### config.mk
export PLATFORM = ihp-sg13g2
export DESIGN_NAME = stream_demux
export DESIGN_NICKNAME = d
export VERILOG_FILES = /design/src/rtl/stream_demux.sv
export SDC_FILE = /design/constraint.sdc
export NUM_CORES = 1
export LEC_CHECK = 0
export BUFFER_PORTS_ARGS = -buffer_cell sg13g2_buf_2
export CORE_UTILIZATION = 50
export DETAILED_ROUTE_END_ITERATION = 8
export GPL_ROUTABILITY_DRIVEN = 0
export GPL_TIMING_DRIVEN = 0
export PLACE_DENSITY_LB_ADDON = 0.25
export SLEW_MARGIN = 5
export SYNTH_ARGS = -nofsm -noshare
export SYNTH_HDL_FRONTEND = slang
export SYNTH_SLANG_ARGS = --single-unit
### constraint.sdc
create_clock -name clk -period 4.3 [get_ports clk]
set_input_delay 0.215 -clock clk [delete_from_list [all_inputs] [get_ports clk]]
set_output_delay 0.215 -clock clk [all_outputs]
set_load 0.02 [all_outputs]
### src/rtl/stream_demux.sv
// stream_demux: registered valid/ready demultiplexer with packet locking.
// Each channel owns a one-entry output slot; a packet's first beat picks the
// channel and the rest of the packet follows it. Out-of-range targets are
// accepted and discarded.
// Optional feature macro: STREAM_DEMUX_DROP_CNT_EN adds the drop_count port.
module stream_demux #(
   parameter int WIDTH        = 16,
   parameter int SELECT_WIDTH = 3,
   parameter int CHANNELS     = 8
) (
   input  logic                    clk,
   input  logic                    reset_n,
   input  logic                    in_valid,
   output logic                    in_ready,
   input  logic [WIDTH-1:0]        in_data,
   input  logic [SELECT_WIDTH-1:0] in_index,
   input  logic                    in_last,
   output logic [CHANNELS-1:0]     out_valid,
   input  logic [CHANNELS-1:0]     out_ready,
   output logic [WIDTH-1:0]        out_data [CHANNELS],
   output logic [CHANNELS-1:0]     out_last,
   output logic                    busy
`ifdef STREAM_DEMUX_DROP_CNT_EN
   ,
   output logic [15:0]             drop_count
`endif
);

   typedef enum logic {ST_IDLE, ST_LOCKED} state_t;

   state_t                  r_state;
   state_t                  w_state_next;
   logic [SELECT_WIDTH-1:0] r_lock_sel;

   logic [SELECT_WIDTH-1:0] w_target;
   logic                    w_target_ok;
   logic                    w_target_free;
   logic                    w_accept;
   logic                    w_drop;
   logic [CHANNELS-1:0]     w_free;
   logic [CHANNELS-1:0]     w_hit;
   logic [CHANNELS-1:0]     w_load;

   // While locked the header's channel is reused; in_index is ignored.
   assign w_target    = (r_state == ST_LOCKED) ? r_lock_sel : in_index;
   assign w_target_ok = (32'(w_target) < 32'(CHANNELS));

   // A slot can take a beat if empty or being drained this same cycle.
   assign w_free = ~out_valid | out_ready;

   // One-hot decode of the target and the free flag of the selected slot.
   always_comb begin
      w_hit         = '0;
      w_target_free = 1'b0;
      for (int c = 0; c < CHANNELS; c++) begin
         if (w_target == SELECT_WIDTH'(c)) begin
            w_hit[c]      = 1'b1;
            w_target_free = w_free[c];
         end
      end
   end

   // Invalid targets are always accepted so a bad packet cannot wedge the input.
   assign in_ready = reset_n & (w_target_ok ? w_target_free : 1'b1);
   assign w_accept = in_valid & in_ready;
   assign w_drop   = w_accept & ~w_target_ok;
   assign w_load   = w_hit & {CHANNELS{w_accept & w_target_ok}};
   assign busy     = (r_state == ST_LOCKED);

   for (genvar gi = 0; gi < CHANNELS; gi++) begin : g_slot
      logic             r_valid;
      logic             r_last;
      logic [WIDTH-1:0] r_data;

      // Slot register: load an accepted beat, otherwise empty once drained.
      always_ff @(posedge clk) begin
         if (!reset_n) begin
            r_valid <= 1'b0;
            r_last  <= 1'b0;
            r_data  <= '0;
         end else if (w_load[gi]) begin
            r_valid <= 1'b1;
            r_last  <= in_last;
            r_data  <= in_data;
         end else if (out_ready[gi]) begin
            r_valid <= 1'b0;
         end
      end

      assign out_valid[gi] = r_valid;
      assign out_last[gi]  = r_last;
      assign out_data[gi]  = r_data;
   end

   // State register and the channel captured from the packet header.
   always_ff @(posedge clk) begin
      if (!reset_n) begin
         r_state    <= ST_IDLE;
         r_lock_sel <= '0;
      end else begin
         r_state <= w_state_next;
         if (r_state == ST_IDLE && w_accept && !in_last) begin
            r_lock_sel <= in_index;
         end
      end
   end

   // Next state: lock on a multi-beat header, unlock on the accepted last beat.
   always_comb begin
      w_state_next = r_state;
      case (r_state)
         ST_IDLE: begin
            if (w_accept && !in_last) w_state_next = ST_LOCKED;
         end
         ST_LOCKED: begin
            if (w_accept && in_last) w_state_next = ST_IDLE;
         end
         default: w_state_next = ST_IDLE;
      endcase
   end

`ifdef STREAM_DEMUX_DROP_CNT_EN
   logic [15:0] r_drop_count;

   // Saturating count of discarded beats.
   always_ff @(posedge clk) begin
      if (!reset_n) begin
         r_drop_count <= '0;
      end else if (w_drop && r_drop_count != 16'hFFFF) begin
         r_drop_count <= r_drop_count + 16'd1;
      end
   end

   assign drop_count = r_drop_count;
`else
   logic w_drop_unused;
   assign w_drop_unused = w_drop;
`endif

endmodule
==> results of run 1 <==
-- worst max path at each step --
| stage | start | to |
|---|---|---|
| global route | busy | g_slot[4].r_data[6] |
| finish | busy | g_slot[4].r_data[8] |
| floorplan | busy | g_slot[1].r_last |
| detailed placement | busy | g_slot[4].r_data[8] |
| CTS | busy | g_slot[4].r_data[6] |
| global placement | busy | g_slot[1].r_data[13] |
-- layer usage --
metal	part of all wire	up-vias	global-route usage	wire length (um)
Metal3	0.47	41	0.165	13200
Metal4	0.0087	0	0	242
Metal5	0	-	0	0
Metal1	-	2741	-	-
Metal2	0.52	2254	0.237	14500
-- critical path, delay by kind of cell, from the launching register on --
family / cells / cell delay, ns
flops: 1 / 0.22
mux: 3 / 0.63
buf+inv: 9 / 1.38
compound gates: 2 / 0.22
-- layout make-up --
type	count	area, sq um	share of cell area
plain buffers	75	982	0.0575
clock buffers	49	1500	0.0881
clock inverters	12	65.3	0.00383
inverters	4	21.8	0.00128
multi-input cells	376	4470	0.262
flip-flops and latches	148	7250	0.425
tie cells	148	1070	0.0629
repair buffers	195	1700	0.0997
-- flip-flops by register name, summed over array words and instances, names as in the netlist --
name / cells
busy: 1
g_slot.r_data: 128
g_slot.r_last: 8
g_slot.r_valid: 8
r_lock_sel: 3
-- cell families after synthesis --
kind of cell,count (synthesis),synth area share
simple gates,210,0.145
flops,148,0.569
compound gates,53,0.0400
buf+inv,79,0.0788
other cells,1,0.000570
mux,113,0.166
-- layout by cell type, fill, tap and decap left out, drive strengths merged --
cell type	instances
dfrbpq	148
a22oi	2
a21oi	43
a21o	5
mux2	113
buf	319
nor2b	4
and2	111
nand4	4
or3	1
tiehi	148
nand2	38
nor3	1
o21ai	3
nor4	2
nand3b	1
nand2b	45
nor2	3
inv	16
-- power by group through the flow --
stage / logic, uW / clock network, uW / registers, uW
after floorplan: 102 / 0 / 1930
after global placement: 163 / 0 / 1920
after detailed placement: 171 / 0 / 1920
after CTS: 171 / 1610 / 1910
after global routing: 189 / 1670 / 1910
final: 172 / 1600 / 1910
-- through the flow --
step                      hold WS [ns]  power (uW)  instance area [sq um]  utilization
after floorplan                  0.281        2030                  13800            -
after global placement           0.292        2080                  15200        0.619
after detailed placement         0.294        2090                  15500        0.630
after CTS                       0.0646        3680                  17100        0.693
after global routing            0.0690        3760                  17100        0.693
final                           0.0784        3670                  17100        0.693
==> impl_metrics.toml, run 1 <==
[cts]
cts_tree = "built"
hold_buffers = 0
clk_pin_slew_worst_paths_ns = 0.03
cts_resized = 0
clk_latency_ns = 0.37
clock_sinks = 148
cts-root-buf = "buf_8"
cts_max_level = 5
cts_buffers = 49
cts_setup_buffers = 0
clockBufferDepth = 3

[synth]
synth.distinct_cells = 25
synth_common_cells = "148 x dfrbpq_1, 111 x and2_1, 78 x mux2_1"
ys_ff_latch = 148
synth_top_area_share = 0.569
synth_top_area_cell = "dfrbpq_1"
syn_avg_cell_area_sq_um = 21.1
syn-instance-count = 604
yosysMostFrequentCell = "dfrbpq_1"
seq_area_frac_synth = 0.569
synth-main-ff-cell = "dfrbpq_1"
synthTopCellsByArea = "dfrbpq_1 57%, mux2_1 11%, and2_1 7.9%, mux2_2 5.5%, buf_16 3.2%"
yosys_warnings = 1
syn-cell-area_sq_mm = 0.0127

[final_layout]
antenna_cells = 0
final_cells = 1007
nets = 1028
layout-drive-gt1-share = 0.270
syn_to_final_growth_pct = 34.1
nFillCells = 1173

[pwr]
pwr-share-comb = 0.047
seq_power_share = 0.519
switchingPower_uw = 593
powerDensity_mw_per_mm2 = 215
total_leakage_power_uw = 0.598
p_clk_frac = 0.434
internal_power_uw = 3080
ir_drop_mv = 8.10
switching_share = 0.161

[timing]
finalCriticalPeriod_ns = 2.56
worst_pin_slew_ns = 0.324
drv_fanout = 1
rsz0062_at_grt = "no"
fmax_mhz = 391
setup_ws_ns = 1.74
fin_setup_tns_ns = 0
fin_skew_ns = 0.00715
hold_viol_final = 0
final-setup-viol-count = 0
finalCritPeriodShare = 0.594
drv_slew = 0
max_slew_margin = 0.871

[critical_path]
timing.rr.end = "g_slot[4].r_data[8]"
arrival_ns = 2.81
worstRegToRegCells = 14
cp_slowest_cell = "buf_1"
reg2reg_slack_ns = 1.74
crit_chain = "buf_16 -> buf_1 -> mux2_2 -> buf_8 -> buf_1 -> mux2_1 -> a22oi_1 -> buf_4 -> a21o_2 -> buf_16 -> buf_1 -> buf_16 -> buf_1 -> mux2_1"
r2r_start = "busy"
critPathKind = "reg2reg"
cpMostUsedCell = "buf_1"
startpoint_type = "flop"
critPathRequiredTime_ns = 4.55
cpPeakStageDelay_ns = 0.27
worst_setup_path_end_kind = "flop"
cp_max_fo = 8

[detailed_routing]
viasPerCell = 5.00
wirelength_um = 28000
wire_per_inst_um = 27.8
drcViolationCount = 0
vias = 5036
drtPass1Iterations = 4
first_iter_violations = 209
ant_nets = 0

[worst_hold_path]
whs_path_depth = 3
min_path_type = "in2reg"
worst_hold_startpoint = "out_ready[1]"
hold_end = "g_slot[1].r_valid"

[floorplanning]
die_height_um = 195
dieArea_sq_mm = 0.0379
boundaryPins = 177
core_sq_mm = 0.0246
die_x_um = 195
core.rowCount = 41
tapCellCount = 0
initial_core_util = 0.517

[placement]
place.detailed.hpwl_um = 22000
place_ws_ns = 1.75
port_buffers = 158
dp.cells = 946

[status]
status = "finished with violations"
violations = "fanout limit"

[global_route]
grt_pass1_vias = 5448
grt_overflow = 0
grt_max_degree = 17
grt_use_total = 0.0988
antenna_found_initial = 0
grt_pass1_wl_um = 41500

[flow_run]
maxCapViolCount = 0
No activity file was read; power rests on OpenSTA's default activity.
==> run 2, diff against run 1 <==
clock period = 2.6 ns   (was 4.3 ns; I/O delays follow)
==> run 2 against run 1 <==
Effect of this change: the flow still finishes with violations (fanout limit); critical path depth stayed put; first-iteration DRC count is 5.3% higher; combinational power is 69% higher; total power is 66% higher; final area is 0.52% higher; final cell count is 0.50% higher; die area stayed put; sequential share of layout area is 0.22 points lower; wire length is 0.22% higher; critical path type unchanged; largest power group unchanged.
==> impl_metrics.toml, run 2 (same netlist as run 1, synthesis figures left out) <==
[placement]
dp.cells = 946
place.detailed.hpwl_um = 22000
port_buffers = 158

[cts]
cts-root-buf = "buf_8"
cts_setup_buffers = 0
cts_buffers = 49
clk_latency_ns = 0.37
clock_sinks = 148
cts_max_level = 5
clk_pin_slew_worst_paths_ns = 0.03
cts_tree = "built"
clockBufferDepth = 3

[final_layout]
reg.largest.list = "g_slot.r_data (128), g_slot.r_last (8), g_slot.r_valid (8)"
mostFrequentLayoutCell = "buf_2"
final_cells = 1012
antenna_cells = 0
largest_register_ff_count = 128
nFillCells = 1163
syn_to_final_growth_pct = 34.8
largest-register = "g_slot.r_data"
layout-drive-gt1-share = 0.273
final_cell_mix = "171 x buf_2, 148 x dfrbpq_1, 148 x tiehi"
nets = 1033

[critical_path]
crit_chain = "buf_16 -> buf_1 -> mux2_2 -> buf_8 -> buf_1 -> mux2_1 -> a22oi_1 -> buf_4 -> a21o_2 -> buf_16 -> buf_2 -> buf_16 -> buf_1 -> mux2_1"
arrival_ns = 2.66
critPathKind = "reg2reg"
cp_max_fo = 8
worst_setup_path_end_kind = "flop"
startpoint_type = "flop"
crit_path_start = "busy"
reg2reg_slack_ns = 0.20
cp_slowest_cell = "buf_1"
cpPeakStageDelay_ns = 0.25
worstRegToRegCells = 14
endpoint = "g_slot[4].r_data[8]"
r2r_start = "busy"
timing.rr.end = "g_slot[4].r_data[8]"
critPathRequiredTime_ns = 2.85

[detailed_routing]
metal4_length_um = 208
metal2Wirelength_um = 14600
highest_layer = "Metal4"
dr_wl_metal3_um = 13200
drtPass1Iterations = 4
wire_per_inst_um = 27.7
vias = 5065
wirelength_um = 28000
first_iter_violations = 220
drcViolationCount = 0
ant_nets = 0
viasPerCell = 5.00

[pwr]
total_leakage_power_uw = 0.595
ir_drop_mv = 13.4
powerDensity_mw_per_mm2 = 354

[global_route]
grt_overflow = 0
grt_pass1_vias = 5472
grt_max_degree = 17
antenna_found_initial = 0
grt_pass1_wl_um = 41600
grt_use_total = 0.0990

[floorplanning]
boundaryPins = 177
core.rowCount = 41
dieArea_sq_mm = 0.0379
die_height_um = 195
die_x_um = 195
tapCellCount = 0
initial_core_util = 0.517
core_sq_mm = 0.0246

[timing]
fin_skew_ns = 0.00763
worst_pin_slew_ns = 0.300
drv_slew = 0
rsz0062_at_grt = "no"
finalCriticalPeriod_ns = 2.40
fmax_mhz = 416
fin_setup_tns_ns = 0
hold_viol_final = 0
final-setup-viol-count = 0
finalCritPeriodShare = 0.925
max_slew_margin = 0.880
drv_fanout = 1

[worst_hold_path]
min_path_type = "in2reg"
whs_path_depth = 3
worst_hold_startpoint = "out_ready[6]"

[status]
status = "finished with violations"
violations = "fanout limit"

[flow_run]
maxCapViolCount = 0
-- run 2: cell count changes in the layout (fill, tap and decap cells not counted), sizes merged --
cell / before / now
dlygate4sd3: 0 / 5
-- run 2: what timing repair did --
item / in CTS / in global routing
endpoints found under the setup margin: 0 / 31
hold buffers: 5 / 0
gates resized for setup: 0 / 4
hold endpoints to repair: 5 / 0
-- run 2: how the worst min path moves through the flow --
stage                                endpoint  slack, ns
after floorplan             g_slot[0].r_valid       0.28
after CTS                   g_slot[6].r_valid      0.002
after global placement       g_slot[2].r_last       0.29
after detailed placement  g_slot[3].r_data[4]       0.29
final                       g_slot[6].r_valid       0.02
after global routing        g_slot[2].r_valid      0.007
-- run 2: through the flow --
stage | power (uW) | hold WS (ns) | setup WS (ns) | cell area, sq um | util
after floorplan | 3360 | 0.278 | 1.09 | 13800 | -
after global placement | 3450 | 0.292 | 1.09 | 15200 | 0.619
after detailed placement | 3460 | 0.294 | 0.0457 | 15500 | 0.630
after CTS | 6100 | 0.00178 | 0.0342 | 17200 | 0.697
after global routing | 6230 | 0.00746 | 0.0434 | 17200 | 0.697
final | 6080 | 0.0197 | 0.195 | 17200 | 0.697
-- run 2: routing by layer --
metal   up-vias  track usage
Metal5        -            0
Metal4        0            0
Metal3       50        0.165
Metal2     2261        0.238
Metal1     2754            -
-- run 2: critical path: cells and delay by family (launching register included) --
family / cells / cell delay, ns
flops: 1 / 0.22
buf+inv: 9 / 1.23
mux: 3 / 0.63
compound gates: 2 / 0.21
-- run 2: layout make-up --
type	count	area [sq um]	share of cell area
sequential	148	7250	0.422
multi-input combinational	376	4470	0.261
timing repair buffer	200	1790	0.104
clock buffer	49	1500	0.0876
tie	148	1070	0.0626
buffer	75	982	0.0572
clock inverter	12	65.3	0.00381
inverter	4	21.8	0.00127
-- run 2: power by group --
| group | switching, uW | total, uW | internal [uW] |
|---|---|---|---|
| registers | 14.0 | 3150 | 3140 |
| clock network | 804 | 2640 | 1840 |
| logic | 164 | 290 | 125 |
==> run 3, diff against run 2 <==
clock period = 3 ns   (was 2.6 ns; I/O delays follow)
==> run 3 against run 2 <==
Effect of this change: the run still ends with fanout limit unresolved; critical path depth stayed put; first-iteration DRC count is 1.8% higher; sequential power is 13% lower; final cell count is 0.40% lower; count of clock-buffer cells in the layout stayed put; fmax is 6.0% lower; register-to-register slack better by 0.25 ns; global-route usage hardly changed; flip-flop and latch count stayed put; final area is 0.42% lower; non-clock buffer count is 4 lower; total power is 13% lower; critical path type unchanged; largest cell class unchanged; highest routed layer unchanged.
==> impl_metrics.toml, run 3 (same netlist as run 1, synthesis figures left out) <==
[final_layout]
mostFrequentLayoutCell = "buf_2"
reg.largest.list = "g_slot.r_data (128), g_slot.r_last (8), g_slot.r_valid (8)"
largest-register = "g_slot.r_data"
nets = 1029
largest_register_ff_count = 128
final_cell_mix = "167 x buf_2, 148 x dfrbpq_1, 148 x tiehi"
syn_to_final_growth_pct = 34.2
antenna_cells = 0
layout-drive-gt1-share = 0.270
final_util = 0.694

[timing]
drv_fanout = 1
hold_viol_final = 0
finalCritPeriodShare = 0.853
fmax_mhz = 391
drv_slew = 0
fin_setup_tns_ns = 0
finalCriticalPeriod_ns = 2.56
max_slew_margin = 0.871
worst_pin_slew_ns = 0.324
final-setup-viol-count = 0
fin_skew_ns = 0.00734
rsz0062_at_grt = "no"

[global_route]
grt_use_total = 0.0989
use_metal3 = 0.165
grt_max_degree = 17
grtUsagemetal2 = 0.238
antenna_found_initial = 0
busiest_layer = "Metal2"
grt_overflow = 0
use_metal4 = 0
grt_pass1_vias = 5453
grt_pass1_wl_um = 41500

[status]
status = "finished with violations"
violations = "fanout limit"

[worst_hold_path]
min_path_type = "in2reg"
worst_hold_startpoint = "out_ready[1]"
whs_path_depth = 3

[floorplanning]
core_sq_mm = 0.0246
die_height_um = 195
die_x_um = 195
boundaryPins = 177
tapCellCount = 0
core.rowCount = 41
dieArea_sq_mm = 0.0379
initial_core_util = 0.517

[pwr]
powerDensity_mw_per_mm2 = 308
power_uw = 5270
ir_drop_mv = 11.7
total_leakage_power_uw = 0.597

[critical_path]
critPathRequiredTime_ns = 3.25
reg2reg_slack_ns = 0.44
r2r_start = "busy"
crit_path_start = "busy"
cp_max_fo = 8
startpoint_type = "flop"
endpoint = "g_slot[4].r_data[8]"
critPathKind = "reg2reg"
worst_setup_path_end_kind = "flop"
worstRegToRegCells = 14
arrival_ns = 2.81
timing.rr.end = "g_slot[4].r_data[8]"

[cts]
cts_resized = 0
clock_sinks = 148
clk_pin_slew_worst_paths_ns = 0.03
clk_latency_ns = 0.37
cts-root-buf = "buf_8"
cts_buffers = 49
hold_buffers = 1
cts_tree = "built"
cts_max_level = 5
clockBufferDepth = 3
cts_setup_buffers = 0

[detailed_routing]
wire_per_inst_um = 27.8
viasPerCell = 5.00
wirelength_um = 28000
ant_nets = 0
first_iter_violations = 224
vias = 5041
drcViolationCount = 0
drtPass1Iterations = 4

[flow_run]
maxCapViolCount = 0

[placement]
place.detailed.hpwl_um = 22000
port_buffers = 158
## run 3: changes by cell type in the layout (fill, tap and decap cells not counted), sizes merged
cell / before / now
dlygate4sd3: 5 / 1
## run 3: how the worst min path moves through the flow
stage                                endpoint  slack [ns]
after floorplan              g_slot[3].r_last        0.28
final                       g_slot[1].r_valid        0.01
after CTS                   g_slot[1].r_valid       0.003
after global routing        g_slot[1].r_valid       0.004
after global placement       g_slot[2].r_last        0.29
after detailed placement  g_slot[3].r_data[4]        0.29
## run 3: power breakdown
group / internal [uW] / switching (uW)
Clock: 1590 / 696
Combinational: 106 / 142
Sequential: 2720 / 12.1
## run 3: layout make-up
cell class / instances / area, sq um
Tie cell: 148 / 1070
Fill cell: 1171 / 7530
Inverter: 4 / 21.8
Buffer: 75 / 982
Sequential cell: 148 / 7250
Timing Repair Buffer: 196 / 1720
Clock buffer: 49 / 1500
Clock inverter: 12 / 65.3
Multi-Input combinational cell: 376 / 4470
## run 3: worst max-delay path, cell delays in order (launching register included)
cell and delay [ns]:
dfrbpq_1 0.22, buf_16 0.10, buf_1 0.15, mux2_2 0.23, buf_8 0.08, buf_1 0.15, mux2_1 0.17, a22oi_1 0.09
buf_4 0.13, a21o_2 0.13, buf_16 0.08, buf_1 0.27, buf_16 0.16, buf_1 0.26, mux2_1 0.23
## run 3: stage by stage
stage	hold slack [ns]	setup WS [ns]	std cells	area, sq um
floorplan	0.281	1.49	751	13800
global placement	0.292	1.49	909	15200
detailed placement	0.294	0.446	946	15500
CTS	0.00253	0.434	1008	17100
global route	0.00398	0.294	1008	17100
finish	0.0123	0.442	1008	17100
## run 3: layer usage
metal | part of all wire | wire length, um
Metal2 | 0.52 | 14500
Metal4 | 0.0097 | 272
Metal3 | 0.47 | 13200
Metal5 | 0 | 0
